Note: the PDK is modified. The flow below ran on IHP SG13G2 with a modified .lib file, in which the cells' delays, pin capacitances and power were randomly rescaled. The results are therefore not those of the original IHP SG13G2. The other PDK files (.lef, .gds, wire RC) are unchanged.

===== config.mk =====
export PLATFORM = ihp-sg13g2
export DESIGN_NAME = pwm_center_multi_flat
export DESIGN_NICKNAME = d
export VERILOG_FILES = /design/src/rtl/pwm_pkg.sv /design/src/rtl/pwm_center_multi_if.sv /design/src/rtl/pwm_delay_line.sv /design/src/rtl/pwm_center_multi.sv /design/src/flat_wrapper.sv
export SDC_FILE = /design/constraint.sdc
export NUM_CORES = 1
export LEC_CHECK = 0
export BUFFER_PORTS_ARGS = -buffer_cell sg13g2_buf_2
export CAP_MARGIN = 10
export CORE_UTILIZATION = 50
export DETAILED_ROUTE_END_ITERATION = 12
export GPL_ROUTABILITY_DRIVEN = 0
export HOLD_SLACK_MARGIN = 0.06
export LIB_FILES = /design/modified/sg13g2_stdcell_typ_1p20V_25C.lib
export PLACE_DENSITY = 0.77
export RECOVER_POWER = 50
export SETUP_SLACK_MARGIN = 0.05
export SYNTH_ARGS = -nofsm -noshare
export SYNTH_HDL_FRONTEND = slang
export SYNTH_SLANG_ARGS = --single-unit

===== constraint.sdc =====
create_clock -name Clock -period 5.5 [get_ports Clock]
set_input_delay 0.275 -clock Clock [delete_from_list [all_inputs] [get_ports Clock]]
set_output_delay 0.275 -clock Clock [all_outputs]
set_load 0.01 [all_outputs]

===== src/rtl/pwm_pkg.sv =====
// Shared types and helpers for the center-aligned multi-channel PWM.
// Latency: n/a (types, constants and a combinational helper only).
// Backpressure: n/a.
package pwm_pkg;

    // Shadow periods below this are stretched so the triangle never stalls.
    localparam int MIN_PERIOD = 2;

    typedef enum logic {
        DIR_UP   = 1'b0,
        DIR_DOWN = 1'b1
    } dir_t;

    // Phase-load clamp: a requested phase never lands above the active peak.
    function automatic logic [31:0] clamp_load(input logic [31:0] load,
                                               input logic [31:0] per_sh);
        return (load > per_sh) ? per_sh : load;
    endfunction

endpackage


===== src/rtl/pwm_center_multi_if.sv =====
// Register-bank / pad-side bundle of the center-aligned PWM.
// Latency: n/a (wires only).
// Backpressure: none; plain levels, no handshakes.
// Ports: Period, Duty (CHANNELS x WIDTH packed), Load, Load_en in;
//        PWM_o, Delayed_o (CHANNELS) and Valley_o out.
interface pwm_center_multi_if #(
    parameter int WIDTH    = 12,
    parameter int CHANNELS = 4
);
    logic [WIDTH-1:0]          Period;
    logic [CHANNELS*WIDTH-1:0] Duty;
    logic [WIDTH-1:0]          Load;
    logic                      Load_en;
    logic [CHANNELS-1:0]       PWM_o;
    logic [CHANNELS-1:0]       Delayed_o;
    logic                      Valley_o;

    modport master (
        output Period, Duty, Load, Load_en,
        input  PWM_o, Delayed_o, Valley_o
    );

    modport slave (
        input  Period, Duty, Load, Load_en,
        output PWM_o, Delayed_o, Valley_o
    );
endinterface


===== src/rtl/pwm_delay_line.sv =====
// Fixed delay of a WIDTH-bit vector by DEPTH cycles in a circular buffer.
// Latency: exactly DEPTH cycles; output masked to 0 until DEPTH writes after reset.
// Backpressure: none; one read and one write every cycle.
// Ports: clk_i, rst_n_i (sync, active-low), din_i in; dout_o out.
module pwm_delay_line #(
    parameter int WIDTH = 4,
    parameter int DEPTH = 16
) (
    input  logic             clk_i,
    input  logic             rst_n_i,
    input  logic [WIDTH-1:0] din_i,
    output logic [WIDTH-1:0] dout_o
);
    localparam int PW = $clog2(DEPTH);

    logic [WIDTH-1:0] mem_q [DEPTH];
    logic [PW-1:0]    ptr_q, ptr_d;
    logic [PW:0]      fill_q, fill_d;
    logic             filled;

    always_comb begin
        ptr_d  = ptr_q + PW'(1);
        filled = (fill_q == (PW+1)'(DEPTH));
        fill_d = filled ? fill_q : fill_q + (PW+1)'(1);
        // Read happens before this cycle's write lands, so the slot still
        // holds the sample written DEPTH cycles ago.
        dout_o = filled ? mem_q[ptr_q] : '0;
    end

    always_ff @(posedge clk_i) begin
        if (!rst_n_i) begin
            ptr_q  <= '0;
            fill_q <= '0;
        end else begin
            ptr_q  <= ptr_d;
            fill_q <= fill_d;
        end
    end

    // Storage is deliberately not reset; the fill mask hides stale contents.
    always_ff @(posedge clk_i) begin
        mem_q[ptr_q] <= din_i;
    end
endmodule


===== src/rtl/pwm_center_multi.sv =====
// Multi-channel center-aligned PWM: shared triangle counter, per-channel duty
// compare double-buffered at the valley, synchronised phase load, and an
// optional fixed-delay copy of the outputs (built only with PWM_DELAY_EN).
// Latency: counter to PWM_o 1 cycle; Load_en pad edge to counter 3 edges.
// Backpressure: none; Period/Duty must be stable during the valley cycle.
// Ports: Clock, Reset_n (sync, active-low); bus (slave): Period, Duty, Load,
//        Load_en in; PWM_o, Delayed_o, Valley_o out.
module pwm_center_multi
    import pwm_pkg::*;
#(
    parameter int WIDTH       = 12,
    parameter int CHANNELS    = 4,
    parameter int DELAY_DEPTH = 16
) (
    input  logic              Clock,
    input  logic              Reset_n,
    pwm_center_multi_if.slave bus
);
    localparam logic [WIDTH-1:0] ONE  = WIDTH'(1);
    localparam logic [WIDTH-1:0] PMIN = WIDTH'(MIN_PERIOD);

    logic [WIDTH-1:0]                cnt_q, cnt_d;
    dir_t                            dir_q, dir_d;
    logic [WIDTH-1:0]                per_sh_q, per_sh_d, per_eff, load_val;
    logic [CHANNELS-1:0][WIDTH-1:0]  duty_sh_q, duty_sh_d;
    logic [CHANNELS-1:0]             pwm_q, pwm_d;
    logic                            valley_q, valley_d;
    logic                            sync1_q, sync2_q, edge_q;
    logic                            load_fire, shadow_ld;

    if (DELAY_DEPTH < 2 || (DELAY_DEPTH & (DELAY_DEPTH - 1)) != 0) begin : g_bad_depth
        $error("DELAY_DEPTH must be a power of two and at least 2");
    end

    always_comb begin
        load_fire = sync2_q & ~edge_q;
        load_val  = WIDTH'(clamp_load(32'(bus.Load), 32'(per_sh_q)));
        per_eff   = (per_sh_q < PMIN) ? PMIN : per_sh_q;

        cnt_d = cnt_q;
        dir_d = dir_q;
        if (cnt_q > per_eff) begin
            // Period shrank or a load overshot: walk down until back in range.
            dir_d = DIR_DOWN;
            cnt_d = cnt_q - ONE;
        end else if (dir_q == DIR_UP) begin
            if (cnt_q >= per_eff) begin
                dir_d = DIR_DOWN;
                cnt_d = cnt_q - ONE;
            end else begin
                cnt_d = cnt_q + ONE;
            end
        end else begin
            if (cnt_q == '0) begin
                dir_d = DIR_UP;
                cnt_d = cnt_q + ONE;
            end else begin
                cnt_d = cnt_q - ONE;
            end
        end
        if (load_fire) begin
            cnt_d = load_val;
            dir_d = dir_q;
        end

        // A load coinciding with the valley overrides it unless it lands on 0.
        shadow_ld = (cnt_q == '0) && (!load_fire || load_val == '0);
        per_sh_d  = shadow_ld ? bus.Period : per_sh_q;
        duty_sh_d = shadow_ld ? bus.Duty   : duty_sh_q;
        valley_d  = shadow_ld;

        // Compare against the next shadow so the valley output cycle already
        // reflects freshly latched duties.
        pwm_d = '0;
        for (int i = 0; i < CHANNELS; i++) begin
            pwm_d[i] = (cnt_q < duty_sh_d[i]);
        end
    end

    always_ff @(posedge Clock) begin
        if (!Reset_n) begin
            cnt_q     <= '0;
            dir_q     <= DIR_UP;
            per_sh_q  <= '0;
            duty_sh_q <= '0;
            pwm_q     <= '0;
            valley_q  <= 1'b0;
            sync1_q   <= 1'b0;
            sync2_q   <= 1'b0;
            edge_q    <= 1'b0;
        end else begin
            cnt_q     <= cnt_d;
            dir_q     <= dir_d;
            per_sh_q  <= per_sh_d;
            duty_sh_q <= duty_sh_d;
            pwm_q     <= pwm_d;
            valley_q  <= valley_d;
            sync1_q   <= bus.Load_en;
            sync2_q   <= sync1_q;
            edge_q    <= sync2_q;
        end
    end

    assign bus.PWM_o    = pwm_q;
    assign bus.Valley_o = valley_q;

`ifdef PWM_DELAY_EN
    pwm_delay_line #(
        .WIDTH (CHANNELS),
        .DEPTH (DELAY_DEPTH)
    ) u_delay (
        .clk_i   (Clock),
        .rst_n_i (Reset_n),
        .din_i   (pwm_q),
        .dout_o  (bus.Delayed_o)
    );
`else
    assign bus.Delayed_o = '0;
`endif
endmodule


===== src/flat_wrapper.sv =====
// flat-port wrapper written by rule: the top's interface ports become plain ports
module pwm_center_multi_flat import pwm_pkg::*;
#(
    parameter int WIDTH       = 12,
    parameter int CHANNELS    = 4,
    parameter int DELAY_DEPTH = 16
)
  (Clock, Reset_n, bus_Period, bus_Duty, bus_Load, bus_Load_en, bus_PWM_o, bus_Delayed_o, bus_Valley_o);
  pwm_center_multi_if #(.WIDTH(WIDTH), .CHANNELS(CHANNELS)) bus_i ();
  input  logic Clock;
  input  logic Reset_n;
  input wire logic [$bits(bus_i.Period)-1:0] bus_Period;
  input wire logic [$bits(bus_i.Duty)-1:0] bus_Duty;
  input wire logic [$bits(bus_i.Load)-1:0] bus_Load;
  input wire logic [$bits(bus_i.Load_en)-1:0] bus_Load_en;
  output wire logic [$bits(bus_i.PWM_o)-1:0] bus_PWM_o;
  output wire logic [$bits(bus_i.Delayed_o)-1:0] bus_Delayed_o;
  output wire logic [$bits(bus_i.Valley_o)-1:0] bus_Valley_o;
  assign bus_i.Period = bus_Period;
  assign bus_i.Duty = bus_Duty;
  assign bus_i.Load = bus_Load;
  assign bus_i.Load_en = bus_Load_en;
  assign bus_PWM_o = bus_i.PWM_o;
  assign bus_Delayed_o = bus_i.Delayed_o;
  assign bus_Valley_o = bus_i.Valley_o;
  pwm_center_multi #(.WIDTH(WIDTH), .CHANNELS(CHANNELS), .DELAY_DEPTH(DELAY_DEPTH)) u_core (.Clock(Clock), .Reset_n(Reset_n), .bus(bus_i));
endmodule

===== ihp-sg13g2_excerpts/config.mk =====
# From ihp-sg13g2/config.mk (excerpt)
# A value set with ?= is a default, which the design's own settings replace.
export DONT_USE_CELLS += \
sg13g2_lgcp_1 \
sg13g2_sighold \
sg13g2_slgcp_1 \
sg13g2_dfrbp_2
export MIN_ROUTING_LAYER    ?= Metal2
export MAX_ROUTING_LAYER    ?= Metal5

===== ihp-sg13g2_excerpts/tech.lef =====
# From ihp-sg13g2/lef/sg13g2_tech.lef (excerpt)
LAYER Metal1
  TYPE ROUTING ;
  DIRECTION HORIZONTAL ;
  PITCH 0.42 ;
  WIDTH 0.16 ;
END Metal1
LAYER Metal2
  TYPE ROUTING ;
  DIRECTION VERTICAL ;
  PITCH 0.48 ;
  WIDTH 0.20 ;
END Metal2
LAYER Metal3
  TYPE ROUTING ;
  DIRECTION HORIZONTAL ;
  PITCH 0.42 ;
  WIDTH 0.20 ;
END Metal3
LAYER Metal4
  TYPE ROUTING ;
  DIRECTION VERTICAL ;
  PITCH 0.48 ;
  WIDTH 0.20 ;
END Metal4
LAYER Metal5
  TYPE ROUTING ;
  DIRECTION HORIZONTAL ;
  PITCH 0.42 ;
  WIDTH 0.20 ;
END Metal5
# From ihp-sg13g2/lef/sg13g2_stdcell.lef (excerpt)
SITE CoreSite
  CLASS CORE ;
  SIZE 0.48 BY 3.78 ;
END CoreSite

===== ihp-sg13g2_excerpts/setRC.tcl =====
# From ihp-sg13g2/setRC.tcl (excerpt)
# kohm/um and pF/um, for estimates until the routed wires are extracted.
set_layer_rc -layer Metal2 -resistance 2.53519E-03 -capacitance 1.69121E-04
set_layer_rc -layer Metal3 -resistance 1.54329E-03 -capacitance 1.82832E-04
set_layer_rc -layer Metal4 -resistance 6.31424E-04 -capacitance 1.66454E-04
set_layer_rc -layer Metal5 -resistance 6.84051E-04 -capacitance 8.57431E-05
set_wire_rc -signal -resistance 2.07259E-03 -capacitance 1.73072E-04
set_wire_rc -clock -resistance 2.48603E-03 -capacitance 1.44812E-04

===== ihp-sg13g2_excerpts/modified/cells.lib =====
/* Modified .lib (not the original IHP SG13G2 values) */
/* Excerpt of the modified library that the flow read. It holds, for a selection of cell families,
   the type with the most instances after synthesis (run 1). It also covers part of the worst setup
   path after synthesis (run 1). Some of that path's arcs have their delay table, with only the
   index points near the path's slews and loads. Of an arc's conditions, only those that set its
   delay on the path are kept. Further tables are examples, with their first few index points only.
   Everything else is left out. */
/* /design/modified/sg13g2_stdcell_typ_1p20V_25C.lib (modified) */
library (sg13g2_stdcell_typ_1p20V_25C) {
  delay_model : table_lookup;
  capacitive_load_unit (1,pf);
  leakage_power_unit : "1pW";
  time_unit : "1ns";
  voltage_unit : "1V";
  nom_voltage : 1.2;
  power_lut_template (POWER_7x7ds1) {
    variable_1 : input_transition_time;
    variable_2 : total_output_net_capacitance;
  }
  lu_table_template (TIMING_DELAY_7x7ds1) {
    variable_1 : input_net_transition;
    variable_2 : total_output_net_capacitance;
  }
  power_lut_template (passive_POWER_7x1ds1) {
    variable_1 : input_transition_time;
  }
  cell (sg13g2_a21oi_1) {
    area : 9.072;
    cell_leakage_power : 91.5816;
    pin (Y) {
      direction : "output";
      function : "!((A1*A2)+B1)";
      timing () {
        related_pin : "A1";
        timing_sense : negative_unate;
        timing_type : combinational;
        cell_rise (TIMING_DELAY_7x7ds1) {
          index_1 ("0.0186, 0.0966, 0.174");
          index_2 ("0.001, 0.0234, 0.039");
          values ( \
            "0.0431574, 0.164407, 0.247237", \
            "0.066836, 0.194269, 0.277489", \
            "0.0797977, 0.219376, 0.303655" \
          );
        }
      }
      internal_power () {
        related_pin : "B1";
        rise_power (POWER_7x7ds1) {
          index_1 ("0.0186, 0.0966, 0.174");
          index_2 ("0.001, 0.0234");
          values ( \
            "0.00165358, 0.00198351", \
            "0.00160976, 0.00180001", \
            "0.00172331, 0.00174356" \
          );
        }
      }
    }
    pin (A1) {
      direction : "input";
      capacitance : 0.00367698;
      rise_capacitance : 0.00364282;
      fall_capacitance : 0.00371114;
    }
    pin (A2) {
      direction : "input";
      capacitance : 0.00372038;
      rise_capacitance : 0.0037769;
      fall_capacitance : 0.00366386;
    }
    pin (B1) {
      direction : "input";
      capacitance : 0.00351151;
      rise_capacitance : 0.00359754;
      fall_capacitance : 0.0034255;
    }
  }
  cell (sg13g2_and2_1) {
    area : 9.072;
    cell_leakage_power : 89.4465;
    pin (X) {
      direction : "output";
      function : "(A*B)";
    }
    pin (A) {
      direction : "input";
      capacitance : 0.00241543;
      rise_capacitance : 0.00241715;
      fall_capacitance : 0.0024137;
    }
    pin (B) {
      direction : "input";
      capacitance : 0.00240931;
      rise_capacitance : 0.00246002;
      fall_capacitance : 0.0023586;
    }
  }
  cell (sg13g2_and4_1) {
    area : 14.5152;
    pin (X) {
      direction : "output";
      function : "(A*B*C*D)";
      timing () {
        related_pin : "C";
        timing_sense : positive_unate;
        timing_type : combinational;
        cell_fall (TIMING_DELAY_7x7ds1) {
          index_1 ("0.0966, 0.174, 0.3294");
          index_2 ("0.001, 0.0234");
          values ( \
            "0.118424, 0.181369", \
            "0.146738, 0.211343", \
            "0.188166, 0.256029" \
          );
        }
      }
    }
    pin (A) {
      direction : "input";
      capacitance : 0.00225128;
      rise_capacitance : 0.00223858;
      fall_capacitance : 0.00226398;
    }
    pin (B) {
      direction : "input";
      capacitance : 0.002371;
      rise_capacitance : 0.00240375;
      fall_capacitance : 0.00233824;
    }
    pin (C) {
      direction : "input";
      capacitance : 0.00236663;
      rise_capacitance : 0.00240822;
      fall_capacitance : 0.00232504;
    }
    pin (D) {
      direction : "input";
      capacitance : 0.00237419;
      rise_capacitance : 0.00242475;
      fall_capacitance : 0.00232362;
    }
  }
  cell (sg13g2_buf_1) {
    area : 7.2576;
    cell_leakage_power : 111.42;
    pin (X) {
      direction : "output";
      function : "A";
    }
    pin (A) {
      direction : "input";
      capacitance : 0.00201442;
      rise_capacitance : 0.00204053;
      fall_capacitance : 0.0019883;
    }
  }
  cell (sg13g2_buf_4) {
    area : 14.5152;
    pin (X) {
      direction : "output";
      function : "A";
      timing () {
        related_pin : "A";
        timing_sense : positive_unate;
        timing_type : combinational;
        cell_fall (TIMING_DELAY_7x7ds1) {
          index_1 ("0.0186, 0.0966");
          index_2 ("0.001, 0.0936, 0.156");
          values ( \
            "0.0718113, 0.145643, 0.186368", \
            "0.114822, 0.189813, 0.230719" \
          );
        }
      }
    }
    pin (A) {
      direction : "input";
      capacitance : 0.00329491;
      rise_capacitance : 0.00343469;
      fall_capacitance : 0.00315515;
    }
  }
  cell (sg13g2_dfrbpq_1) {
    area : 48.9888;
    cell_leakage_power : 316.52;
    pin (Q) {
      direction : "output";
      function : "IQ";
      timing () {
        related_pin : "CLK";
        timing_sense : non_unate;
        timing_type : rising_edge;
        cell_fall (TIMING_DELAY_7x7ds1) {
          index_1 ("0.0186, 0.0966");
          index_2 ("0.001, 0.0234, 0.039");
          values ( \
            "0.228342, 0.309495, 0.360722", \
            "0.284003, 0.365342, 0.416772" \
          );
        }
      }
    }
    pin (CLK) {
      direction : "input";
      capacitance : 0.00307434;
      rise_capacitance : 0.00329598;
      fall_capacitance : 0.00281577;
      internal_power () {
        rise_power (passive_POWER_7x1ds1) {
          index_1 ("0.0186, 0.0966");
          values ( \
            "0.0108259, 0.0104473" \
          );
        }
      }
    }
    pin (D) {
      direction : "input";
      capacitance : 0.00157578;
      rise_capacitance : 0.00156458;
      fall_capacitance : 0.00158699;
    }
    pin (RESET_B) {
      direction : "input";
      capacitance : 0.00564619;
      rise_capacitance : 0.00565721;
      fall_capacitance : 0.005637;
    }
    ff (IQ,IQN) {
      clear : "RESET_B'";
      clocked_on : "CLK";
      next_state : "D";
    }
  }
  cell (sg13g2_inv_1) {
    area : 5.4432;
    cell_leakage_power : 62.3732;
    pin (Y) {
      direction : "output";
      function : "!(A)";
      timing () {
        related_pin : "A";
        timing_sense : negative_unate;
        timing_type : combinational;
        cell_rise (TIMING_DELAY_7x7ds1) {
          index_1 ("0.0186, 0.0966, 0.174");
          index_2 ("0.001, 0.0234, 0.039");
          values ( \
            "0.0222099, 0.0916887, 0.138388", \
            "0.0430201, 0.137569, 0.186129", \
            "0.053416, 0.173912, 0.228136" \
          );
        }
      }
    }
    pin (A) {
      direction : "input";
      capacitance : 0.00352696;
      rise_capacitance : 0.00359062;
      fall_capacitance : 0.00346332;
    }
  }
  cell (sg13g2_mux2_1) {
    area : 18.144;
    cell_leakage_power : 137.95;
    pin (X) {
      direction : "output";
      function : "(!S*A0)+(S*A1)";
      timing () {
        related_pin : "S";
        timing_sense : negative_unate;
        timing_type : combinational;
        when : "(A0 * !A1)";
        cell_fall (TIMING_DELAY_7x7ds1) {
          index_1 ("0.0186, 0.0966");
          index_2 ("0.001, 0.0234, 0.039");
          values ( \
            "0.139993, 0.206731, 0.243219", \
            "0.173712, 0.240377, 0.276988" \
          );
        }
      }
      internal_power () {
        related_pin : "S";
        rise_power (POWER_7x7ds1) {
          index_1 ("0.0186, 0.0966, 0.174");
          index_2 ("0.001, 0.0234, 0.039");
          values ( \
            "0.00680758, 0.00709303, 0.00711365", \
            "0.00673907, 0.00701005, 0.00705385", \
            "0.00671567, 0.00693355, 0.00697975" \
          );
        }
      }
    }
    pin (A0) {
      direction : "input";
      capacitance : 0.00308641;
      rise_capacitance : 0.00313354;
      fall_capacitance : 0.00303927;
    }
    pin (A1) {
      direction : "input";
      capacitance : 0.00320192;
      rise_capacitance : 0.00324886;
      fall_capacitance : 0.00315498;
    }
    pin (S) {
      direction : "input";
      capacitance : 0.00560584;
      rise_capacitance : 0.00565721;
      fall_capacitance : 0.00555447;
    }
  }
  cell (sg13g2_nand2_1) {
    area : 7.2576;
    cell_leakage_power : 78.8082;
    pin (Y) {
      direction : "output";
      function : "!(A*B)";
    }
    pin (A) {
      direction : "input";
      capacitance : 0.00291479;
      rise_capacitance : 0.00295692;
      fall_capacitance : 0.00287266;
    }
    pin (B) {
      direction : "input";
      capacitance : 0.0030079;
      rise_capacitance : 0.00312699;
      fall_capacitance : 0.0028888;
    }
  }
  cell (sg13g2_nand2b_1) {
    area : 9.072;
    pin (Y) {
      direction : "output";
      function : "!(!A_N*B)";
      timing () {
        related_pin : "A_N";
        timing_sense : positive_unate;
        timing_type : combinational;
        cell_fall (TIMING_DELAY_7x7ds1) {
          index_1 ("0.0966, 0.174, 0.3294, 0.6408");
          index_2 ("0.001, 0.0234");
          values ( \
            "0.129007, 0.260422", \
            "0.156182, 0.288002", \
            "0.194005, 0.327313", \
            "0.244113, 0.381587" \
          );
        }
      }
    }
    pin (A_N) {
      direction : "input";
      capacitance : 0.0022646;
      rise_capacitance : 0.00229482;
      fall_capacitance : 0.00223438;
    }
    pin (B) {
      direction : "input";
      capacitance : 0.00305562;
      rise_capacitance : 0.00317515;
      fall_capacitance : 0.00293611;
    }
  }
  cell (sg13g2_nor2_1) {
    area : 7.2576;
    cell_leakage_power : 82.9235;
    pin (Y) {
      direction : "output";
      function : "!(A+B)";
    }
    pin (A) {
      direction : "input";
      capacitance : 0.00377044;
      rise_capacitance : 0.0037351;
      fall_capacitance : 0.00380578;
    }
    pin (B) {
      direction : "input";
      capacitance : 0.00361963;
      rise_capacitance : 0.00371103;
      fall_capacitance : 0.00352822;
    }
  }
  cell (sg13g2_nor4_2) {
    area : 21.7728;
    pin (Y) {
      direction : "output";
      function : "!(A+B+C+D)";
      timing () {
        related_pin : "B";
        timing_sense : negative_unate;
        timing_type : combinational;
        cell_rise (TIMING_DELAY_7x7ds1) {
          index_1 ("0.0186, 0.0966");
          index_2 ("0.001, 0.0468, 0.078");
          values ( \
            "0.144707, 0.518444, 0.769383", \
            "0.17921, 0.554755, 0.806196" \
          );
        }
      }
    }
    pin (A) {
      direction : "input";
      capacitance : 0.00714101;
      rise_capacitance : 0.00705851;
      fall_capacitance : 0.0072235;
    }
    pin (B) {
      direction : "input";
      capacitance : 0.00708928;
      rise_capacitance : 0.00706776;
      fall_capacitance : 0.00711078;
    }
    pin (C) {
      direction : "input";
      capacitance : 0.00703335;
      rise_capacitance : 0.00706819;
      fall_capacitance : 0.00699852;
    }
    pin (D) {
      direction : "input";
      capacitance : 0.00686212;
      rise_capacitance : 0.00709116;
      fall_capacitance : 0.00663308;
    }
  }
  cell (sg13g2_o21ai_1) {
    area : 9.072;
    cell_leakage_power : 86.1152;
    pin (Y) {
      direction : "output";
      function : "!((A1+A2)*B1)";
      timing () {
        related_pin : "A2";
        timing_sense : negative_unate;
        timing_type : combinational;
        cell_rise (TIMING_DELAY_7x7ds1) {
          index_1 ("0.0186, 0.0966");
          index_2 ("0.001, 0.0234");
          values ( \
            "0.0859712, 0.318055", \
            "0.129209, 0.370428" \
          );
        }
      }
    }
    pin (A1) {
      direction : "input";
      capacitance : 0.00320297;
      rise_capacitance : 0.00329097;
      fall_capacitance : 0.00311497;
    }
    pin (A2) {
      direction : "input";
      capacitance : 0.00317357;
      rise_capacitance : 0.00335116;
      fall_capacitance : 0.00299598;
    }
    pin (B1) {
      direction : "input";
      capacitance : 0.00304915;
      rise_capacitance : 0.00313464;
      fall_capacitance : 0.00296366;
    }
  }
  cell (sg13g2_or2_1) {
    area : 9.072;
    cell_leakage_power : 66.6391;
    pin (X) {
      direction : "output";
      function : "(A+B)";
      timing () {
        related_pin : "A";
        timing_sense : positive_unate;
        timing_type : combinational;
        cell_rise (TIMING_DELAY_7x7ds1) {
          index_1 ("0.0186, 0.0966");
          index_2 ("0.001, 0.0234, 0.039");
          values ( \
            "0.0851137, 0.184735, 0.250319", \
            "0.141231, 0.241642, 0.307306" \
          );
        }
      }
    }
    pin (A) {
      direction : "input";
      capacitance : 0.00316;
      rise_capacitance : 0.0031479;
      fall_capacitance : 0.00317208;
    }
    pin (B) {
      direction : "input";
      capacitance : 0.00294031;
      rise_capacitance : 0.00300667;
      fall_capacitance : 0.00287395;
    }
  }
  cell (sg13g2_tiehi) {
    area : 7.2576;
    cell_leakage_power : 46.4529;
    pin (L_HI) {
      direction : "output";
      function : "1";
    }
  }
  cell (sg13g2_xnor2_1) {
    area : 14.5152;
    cell_leakage_power : 194.767;
    pin (Y) {
      direction : "output";
      function : "!(A^B)";
      timing () {
        related_pin : "A";
        timing_sense : non_unate;
        timing_type : combinational;
        cell_rise (TIMING_DELAY_7x7ds1) {
          index_1 ("0.0186, 0.0966");
          index_2 ("0.001, 0.0234");
          values ( \
            "0.0473246, 0.162181", \
            "0.0712859, 0.190167" \
          );
        }
      }
    }
    pin (A) {
      direction : "input";
      capacitance : 0.00567801;
      rise_capacitance : 0.00571153;
      fall_capacitance : 0.00564449;
    }
    pin (B) {
      direction : "input";
      capacitance : 0.00513919;
      rise_capacitance : 0.00516071;
      fall_capacitance : 0.00511768;
    }
  }
}

The following results are with the modified .lib, not the original.
* Cells and area after synthesis (run 1), for the excerpt's cell types
** Instances and area
- dfrbpq_1 :: count 81, area 3968.1 µm²
- nor2_1 :: count 78, area 566.1 µm²
- a21oi_1 :: count 66, area 598.8 µm²
- o21ai_1 :: count 62, area 562.5 µm²
- nand2_1 :: count 60, area 435.5 µm²
- mux2_1 :: count 53, area 961.6 µm²
- and2_1 :: count 49, area 444.5 µm²
- inv_1 :: count 41, area 223.2 µm²
- buf_1 :: count 39, area 283.0 µm²
- nand2b_1 :: count 27, area 244.9 µm²
- or2_1 :: count 10, area 90.7 µm²
- and4_1 :: count 5, area 72.6 µm²
- nor4_2 :: count 3, area 65.3 µm²
- buf_4 :: count 3, area 43.5 µm²
- xnor2_1 :: count 2, area 29.0 µm²
- tiehi :: count 1, area 7.3 µm²
- types not in the excerpt (19) :: count 137, area 1628.7 µm²
- total :: count 717, area 10225.4 µm²

* Slew, load and delay along the worst setup path after synthesis (run 1)
No wires, ideal clock.
** Launch
- Kind :: flip-flop to flip-flop
- Clock arrival at the launching flip-flop :: 0.0000 ns
** Arc by arc
- dfrbpq_1 :: timing arc CLK to Q, edges rise to fall, input slew 0.0000 ns, output load 0.0149 pF, cell delay 0.2655 ns, arrival at the output 0.2655 ns
- buf_16 :: timing arc A to X, edges fall to fall, input slew 0.0805 ns, output load 0.0388 pF, cell delay 0.1142 ns, arrival at the output 0.3797 ns
- nor4_2 :: timing arc B to Y, edges fall to rise, input slew 0.0290 ns, output load 0.0166 pF, cell delay 0.2770 ns, arrival at the output 0.6567 ns
- nand3_1 :: timing arc B to Y, edges rise to fall, input slew 0.2756 ns, output load 0.0095 pF, cell delay 0.2438 ns, arrival at the output 0.9004 ns
- nand2b_1 :: timing arc A_N to Y, edges fall to fall, input slew 0.1792 ns, output load 0.0032 pF, cell delay 0.1701 ns, arrival at the output 1.0706 ns
- buf_4 :: timing arc A to X, edges fall to fall, input slew 0.0569 ns, output load 0.0312 pF, cell delay 0.1172 ns, arrival at the output 1.1878 ns
- nor4_2 :: timing arc D to Y, edges fall to rise, input slew 0.0453 ns, output load 0.0095 pF, cell delay 0.1660 ns, arrival at the output 1.3538 ns
- nand4_1 :: timing arc D to Y, edges rise to fall, input slew 0.1981 ns, output load 0.0024 pF, cell delay 0.1940 ns, arrival at the output 1.5477 ns
- and3_2 :: timing arc A to X, edges fall to fall, input slew 0.1383 ns, output load 0.0095 pF, cell delay 0.1475 ns, arrival at the output 1.6952 ns
- o21ai_1 :: timing arc A2 to Y, edges fall to rise, input slew 0.0365 ns, output load 0.0034 pF, cell delay 0.1214 ns, arrival at the output 1.8165 ns
- buf_4 :: timing arc A to X, edges rise to rise, input slew 0.1091 ns, output load 0.0422 pF, cell delay 0.1744 ns, arrival at the output 1.9909 ns
- buf_16 :: timing arc A to X, edges rise to rise, input slew 0.0700 ns, output load 0.0586 pF, cell delay 0.1062 ns, arrival at the output 2.0971 ns
- mux2_1 :: timing arc S to X, edges rise to fall, input slew 0.0352 ns, output load 0.0111 pF, cell delay 0.1774 ns, arrival at the output 2.2745 ns
- o21ai_1 :: timing arc A2 to Y, edges fall to rise, input slew 0.0586 ns, output load 0.0024 pF, cell delay 0.1231 ns, arrival at the output 2.3976 ns
- and2_1 :: timing arc A to X, edges rise to rise, input slew 0.1012 ns, output load 0.0102 pF, cell delay 0.1360 ns, arrival at the output 2.5336 ns
- nand4_1 :: timing arc C to Y, edges rise to fall, input slew 0.0594 ns, output load 0.0053 pF, cell delay 0.1726 ns, arrival at the output 2.7062 ns
- and4_1 :: timing arc C to X, edges fall to fall, input slew 0.1584 ns, output load 0.0030 pF, cell delay 0.1468 ns, arrival at the output 2.8530 ns
- o21ai_1 :: timing arc A2 to Y, edges fall to rise, input slew 0.0286 ns, output load 0.0032 pF, cell delay 0.1139 ns, arrival at the output 2.9668 ns
- nand3_1 :: timing arc B to Y, edges rise to fall, input slew 0.1019 ns, output load 0.0016 pF, cell delay 0.1146 ns, arrival at the output 3.0814 ns
** At the end point
- Data arrival time :: 3.0814 ns
- Data required time :: 5.3005 ns
- Path slack :: 2.2190 ns

The following results are with the modified .lib, not the original.
==> results.yml, run 1 <==
route:
  wl_per_cell_microns: 22.8
  drc: 0
  wl_metal4_microns: 653
  viasPerCell: 5.77
  wl_metal2_microns: 10900
  metal3_length_microns: 9160
  postRouteAntennaNets: 0
  firstDrtPassIters: 4
  routed.top_layer: "Metal4"
  drt-initial-drc-count: 328
  vias: 5219
  wirelength_microns: 20700
sta:
  setup_viol: 0
  fmax_ghz: 0.216
  finClkSkew_ps: 8.59
  period_minus_slack_ps: 4630
  final_hold_viol_count: 0
  worstMarginPinSlew_ps: 602
  drv_fanout: 1
  timing.final.max_slew_violations: 0
  setup_tns_ps: 0
  fin_crit_sh_pct: 84.2
  rsz0062_at_grt: "no"
  relSlewSlack_pct: 76.0
run:
  cap_violations: 0
synthesis:
  yosysUniqueCellTypes: 35
  synth.avg_cell_area_sq_um: 14.3
  yosysSeqAreaShare_pct: 38.8
  ys_seq_elements: 81
  synth_area_sq_mm: 0.0102
  synth_top_flop_cell: "dfrbpq_1"
  ys_warn_count: 1
  syn_inst: 717
worst_setup_path:
  crit_required_ps: 5630
  worst_path_max_delay_cell: "nor4_1"
  critPathMaxStageDelay_ps: 540
  crit_path_end_kind: "flop"
  critPathKind: "flop to flop"
  worstPathMaxFanout: 8
  cp-start-kind: "flop"
  crit_chain: "nor4_1 -> nand3_1 -> nand2b_1 -> nor4_2 -> nand4_1 -> and3_1 -> o21ai_1 -> buf_1 -> mux2_1 -> o21ai_1 -> and2_1 -> nand4_1 -> and4_1 -> o21ai_1 -> nand3_1"
  worst_ep_arrival_time_ps: 4760
  cpMostUsedCell: "o21ai_1"
floorplan:
  dieHeight_microns: 178
  die_area_sq_mm: 0.0317
  die_w_microns: 178
  core_sq_mm: 0.0199
  pin_count: 84
  rows: 37
  taps: 0
  start_util_pct: 51.3
cts:
  tritoncts: "done"
  clk_pin_slew_ps: 30
  h-tree-depth: 4
  postCtsSetupBuffers: 0
  root_buffer: "buf_8"
  numCtsBuffers: 17
  cts_sinks: 81
  postCtsHoldBufs: 0
  max-clock-path-buffers: 2
  clkLatencyLatePin_ps: 330
  cts_resized: 0
global_routing:
  grt_antenna_before_repair: 0
  overflow: 0
  first_global_vias: 5095
  grt_usage_pct: 8.95
  grt_pass1_wl_microns: 33000
  grt_max_degree: 17
cells_and_area:
  final_nets: 967
  antenna_cells: 0
  drive_gt1_share_pct: 12.6
  seqCellArea_sq_mm: 0.00397
  multi_input_area_sq_mm: 0.00541
  final_cell_mix: "dfrbpq_1 (81), tiehi (81), nor2_1 (78)"
  fillers: 1057
  syn2layout_area_growth_pct: 19.7
placement:
  port_buffers: 79
  post-dp-hpwl_microns: 16300
status:
  status: "finished, violations left"
  violations: "max-fanout violations"
min_path:
  hold_class: "input port to flop"
[critical path, delay by kind of cell (launching register included)]
family | cells | cell delay [ps]
buffers and inverters | 1 | 360
and+or+nand+nor | 10 | 2750
muxes | 1 | 250
AOI/OAI and AO/OA | 3 | 700
DFF | 1 | 370
[synth_stat cells (2+ instances only)]
| master | n | area (sq um) |
|---|---|---|
| dfrbpq_1 | 81 | 3970 |
| nor2_1 | 78 | 566 |
| a21oi_1 | 66 | 599 |
| o21ai_1 | 62 | 562 |
| nand2_1 | 60 | 435 |
| mux2_1 | 53 | 962 |
| and2_1 | 49 | 445 |
| inv_1 | 41 | 223 |
| buf_1 | 39 | 283 |
| nand3_1 | 28 | 254 |
| nand2b_1 | 27 | 245 |
| a221oi_1 | 17 | 247 |
| a22oi_1 | 16 | 174 |
| nor3_1 | 15 | 136 |
| nor2b_1 | 14 | 127 |
| nand4_1 | 11 | 120 |
| or2_1 | 10 | 90.7 |
| a21o_1 | 7 | 88.9 |
| buf_2 | 6 | 54.4 |
| and4_1 | 5 | 72.6 |
| nor4_1 | 5 | 54.4 |
| buf_16 | 3 | 136 |
| buf_4 | 3 | 43.5 |
| buf_8 | 3 | 70.8 |
| mux2_2 | 3 | 59.9 |
| nor4_2 | 3 | 65.3 |
| nor2_2 | 2 | 21.8 |
| nor3_2 | 2 | 32.7 |
| xnor2_1 | 2 | 29.0 |
[kinds of logic after synthesis]
| family | after synthesis | synth area share (%) |
|---|---|---|
| compound gates | 168 | 16.3 |
| mux | 56 | 9.99 |
| flops | 81 | 38.8 |
| other cells | 2 | 0.142 |
| xor+xnor | 3 | 0.426 |
| simple gates | 311 | 26.3 |
| buf+inv | 96 | 8.00 |
[metal layers]
metal / global-route usage, % / up-vias
Metal5: 0 / -
Metal4: 0.0714 / 0
Metal3: 13.8 / 127
Metal2: 22.9 / 2288
Metal1: - / 2804
[final cells by class]
cell class | count | share of cell area [%]
repair buffers | 127 | 8.61
flip-flops and latches | 81 | 32.4
tie cells | 85 | 5.04
inverters | 42 | 1.88
multi-input cells | 538 | 44.2
clock buffers | 32 | 7.90
[worst paths after layout]
| kind | start | endpoint | slack (ps) | cells after the start |
|---|---|---|---|---|
| worst max register to register | u_core.cnt_q[3]$_SDFF_PN0_ | u_core.bus.PWM_o[0]$_SDFF_PN0_ | 870 | 15 |
| worst min-delay path | bus_Load_en | u_core.sync1_q$_SDFF_PN0_ | 130 | 2 |
| worst min register to register | u_core.sync1_q$_SDFF_PN0_ | u_core.sync2_q$_SDFF_PN0_ | 370 | 1 |
| worst max-delay path | u_core.cnt_q[3]$_SDFF_PN0_ | u_core.bus.PWM_o[0]$_SDFF_PN0_ | 870 | 15 |
[registers in the layout, summed over array words and instances, names as in the netlist]
name and cells:
u_core.bus.Valley_o 1, u_core.dir_q 1, u_core.bus.PWM_o 4, u_core.sync2_q 1, u_core.sync1_q 1, u_core.duty_sh_q 48
u_core.per_sh_q 12, u_core.edge_q 1, u_core.cnt_q 12
[per-stage QoR]
step	cell area, sq um	utilization (%)	worst slack [ps]	instances	hold WS (ps)
finish	12200	61.4	870	905	130
global route	12200	61.4	370	905	113
CTS	12300	61.6	1190	905	120
detailed placement	11300	56.7	1230	873	354
global placement	11300	56.7	1370	873	350
floorplan	10800	-	2220	800	347
Power of run 1 is left out: the tool's default activity adds up to more than one toggle a clock period on the data nets, which glitch-free logic cannot reach.
==> run 2, diff against run 1 <==
--- a/config.mk
+++ b/config.mk
@@ -5,6 +5,7 @@
 export SDC_FILE = /design/constraint.sdc
 export NUM_CORES = 1
 export LEC_CHECK = 0
+export ABC_AREA = 1
 export BUFFER_PORTS_ARGS = -buffer_cell sg13g2_buf_2
 export CAP_MARGIN = 10
 export CORE_UTILIZATION = 50
@@ -12,7 +13,7 @@
 export GPL_ROUTABILITY_DRIVEN = 0
 export HOLD_SLACK_MARGIN = 0.06
 export LIB_FILES = /design/modified/sg13g2_stdcell_typ_1p20V_25C.lib
-export PLACE_DENSITY = 0.77
+export PLACE_DENSITY = 0.78
 export RECOVER_POWER = 50
 export SETUP_SLACK_MARGIN = 0.05
 export SYNTH_ARGS = -nofsm -noshare
==> constraint.sdc (replaced) <==
create_clock -name Clock -period 4.5 [get_ports Clock]
set_input_delay 0.225 -clock Clock [delete_from_list [all_inputs] [get_ports Clock]]
set_output_delay 0.225 -clock Clock [all_outputs]
set_load 0.01 [all_outputs]
The following results are with the modified .lib, not the original.
==> run 2 against run 1 <==
  * The run still ends with max-fanout violations unresolved
  * Register-to-register slack lost 440 ps
  * Area after synthesis shrank 3.3%
  * Die area shrank 2.7%
  * Count of clock-buffer cells in the layout is the same
  * Worst setup slack lost 440 ps
  * First-iteration DRC count shrank 13%
  * Cell count grew 5.6%
  * Global-route usage is essentially flat
  * Non-clock buffer count grew 11
  * Worst hold slack lost 50 ps
  * Routed wire length shrank 3.3%
  * Critical endpoint is now u_core.bus.PWM_o[3]$_SDFF_PN0_
==> results.yml, run 2 <==
synthesis:
  ys_seq_elements: 81
  yosys-top-cells-area: "dfrbpq_1 (40%), a21oi_1 (10%), nand2_1 (7.3%)"
  yosysTopAreaCellShare_pct: 40.1
  synth.most_common_cell: "a21oi_1"
  synth.avg_cell_area_sq_um: 13.2
  yosysUniqueCellTypes: 36
  syn_inst: 750
  synth_area_sq_mm: 0.00988
  yosysSeqAreaShare_pct: 40.1
  ys_warn_count: 1
  yosys-top-cells-count: "a21oi_1 (111), inv_1 (102), nand2_1 (100)"
  yosysTopAreaCell: "dfrbpq_1"
  synth_top_flop_cell: "dfrbpq_1"
floorplan:
  die_area_sq_mm: 0.0308
  core_sq_mm: 0.0191
  start_util_pct: 51.8
  rows: 36
  die_w_microns: 176
  pin_count: 84
  taps: 0
  dieHeight_microns: 176
worst_setup_path:
  crit_path_end_kind: "flop"
  cpMostUsedCell: "inv_1"
  worstPathMaxFanout: 8
  worst_path_max_delay_cell: "dfrbpq_1"
  worst_ep_arrival_time_ps: 4220
  critPathKind: "flop to flop"
  cp-start-kind: "flop"
  ff2ff_setup_slack_ps: 430
  critPathMaxStageDelay_ps: 380
  crit_required_ps: 4650
route:
  wirelength_microns: 20000
  firstDrtPassIters: 5
  drt-initial-drc-count: 286
  postRouteAntennaNets: 0
  viasPerCell: 5.41
  vias: 5168
  wl_per_cell_microns: 20.9
  drc: 0
cells_and_area:
  reg_top3: "u_core.duty_sh_q: 48 flops, u_core.cnt_q: 12 flops, u_core.per_sh_q: 12 flops"
  drive_gt1_share_pct: 15.7
  syn2layout_area_growth_pct: 21.8
  antenna_cells: 0
  final_nets: 1018
  final_common_cell: "a21oi_1"
  regMostFlops: "u_core.duty_sh_q"
  instances_no_fill: 956
  final_cell_mix: "a21oi_1 (113), inv_1 (103), nand2_1 (100)"
  largest_reg_flops: 48
sta:
  setup_tns_ps: 0
  finClkSkew_ps: 7.37
  setup_viol: 0
  worstMarginPinSlew_ps: 478
  drv_fanout: 1
  holdWs_ps: 80.1
  timing.final.max_slew_violations: 0
  period_minus_slack_ps: 4070
  rsz0062_at_grt: "no"
  final_hold_viol_count: 0
  relSlewSlack_pct: 80.9
  fin_crit_sh_pct: 90.5
  fmax_ghz: 0.246
pwr:
  p_clk_share_pct: 27.8
  ir_drop_mv: 2.77
  power_density_mw_per_mm2: 299
  leakagePower_nw: 408
  seqPwrFrac_pct: 35.6
  swShare_pct: 32.7
  pwr-share-comb_pct: 36.6
  p_sw_mw: 1.18
  internal_power_mw: 2.43
status:
  violations: "max-fanout violations"
  status: "finished, violations left"
cts:
  root_buffer: "buf_8"
  clkLatencyLatePin_ps: 330
  cts_sinks: 81
  numCtsBuffers: 17
  h-tree-depth: 4
  max-clock-path-buffers: 2
  clk_pin_slew_ps: 30
  tritoncts: "done"
global_routing:
  overflow: 0
  first_global_vias: 5233
  grt_max_degree: 17
  grt_pass1_wl_microns: 32200
  grt_antenna_before_repair: 0
  grt_usage_pct: 8.94
placement:
  dp.cells: 915
  port_buffers: 79
  post-dp-hpwl_microns: 15800
run:
  cap_violations: 0
min_path:
  hold_class: "input port to flop"
## run 2: repair_timing
| action | CTS | global route |
|---|---|---|
| setup buffers | 0 | 9 |
| hold buffers | 0 | 0 |
| gates resized for setup | 0 | 0 |
| hold endpoints to repair | 0 | 0 |
| setup endpoints to repair | 0 | 4 |
## run 2: final cells by class
| cell class | count | area (sq um) |
|---|---|---|
| Multi-Input combinational cell | 513 | 4690 |
| Tie cell | 85 | 617 |
| Timing Repair Buffer | 138 | 1190 |
| Clock buffer | 32 | 967 |
| Fill cell | 1054 | 7030 |
| Sequential cell | 81 | 3970 |
| Inverter | 107 | 608 |
## run 2: path summary, 6_finish.rpt
check                                  start                        endpoint  depth (start not counted)
setup reg to reg  u_core.cnt_q[1]$_SDFF_PN0_  u_core.bus.PWM_o[3]$_SDFF_PN0_                         29
hold / removal                   bus_Load_en       u_core.sync1_q$_SDFF_PN0_                          2
setup / recovery  u_core.cnt_q[1]$_SDFF_PN0_  u_core.bus.PWM_o[3]$_SDFF_PN0_                         29
hold reg to reg    u_core.sync1_q$_SDFF_PN0_       u_core.sync2_q$_SDFF_PN0_                          1
## run 2: stage by stage
stage	instance area, sq um	setup slack, ps	power (mW)	util, %
6_report	12000	427	3.61	63.1
5_1_grt	12000	15.8	3.82	63.1
4_1_cts	12000	274	3.59	62.9
3_5_place_dp	11000	303	2.58	57.8
3_3_place_gp	11000	430	2.55	57.8
2_1_floorplan	10500	1280	2.33	-
## run 2: layer usage
layer | track usage (%) | vias to the layer above | part of all wire [%] | wire (microns)
Metal3 | 14.4 | 133 | 45 | 9040
Metal1 | - | 2790 | - | -
Metal5 | 0 | - | 0 | 0
Metal2 | 22.0 | 2245 | 50 | 10100
Metal4 | 0.191 | 0 | 4.5 | 892
## run 2: kinds of logic (layout without fill, tap and decap cells)
| kind of cell | after synthesis | in the layout | synth area share (%) |
|---|---|---|---|
| buf+inv | 154 | 277 | 12.1 |
| simple gates | 306 | 306 | 25.5 |
| compound gates | 193 | 193 | 19.9 |
| flops | 81 | 81 | 40.1 |
| mux | 3 | 3 | 0.551 |
| xor+xnor | 11 | 11 | 1.62 |
| other cells | 2 | 85 | 0.147 |
## run 2: power by group through the flow
stage	clock [mW]	sequential (mW)	combinational, mW
CTS	1.01	1.29	1.30
global placement	0	1.29	1.26
floorplan	0	1.24	1.09
detailed placement	0	1.30	1.28
global route	1.04	1.30	1.48
finish	1.00	1.29	1.32
## run 2: critical path, delay by kind of cell, from the launching register on
kind / cells / cell delay, ps
AND/OR/NAND/NOR: 11 / 1510
AO/OA/AOI/OAI: 4 / 470
flip-flops: 1 / 380
buffers and inverters: 14 / 1510
(Power assumes the default switching activity.)
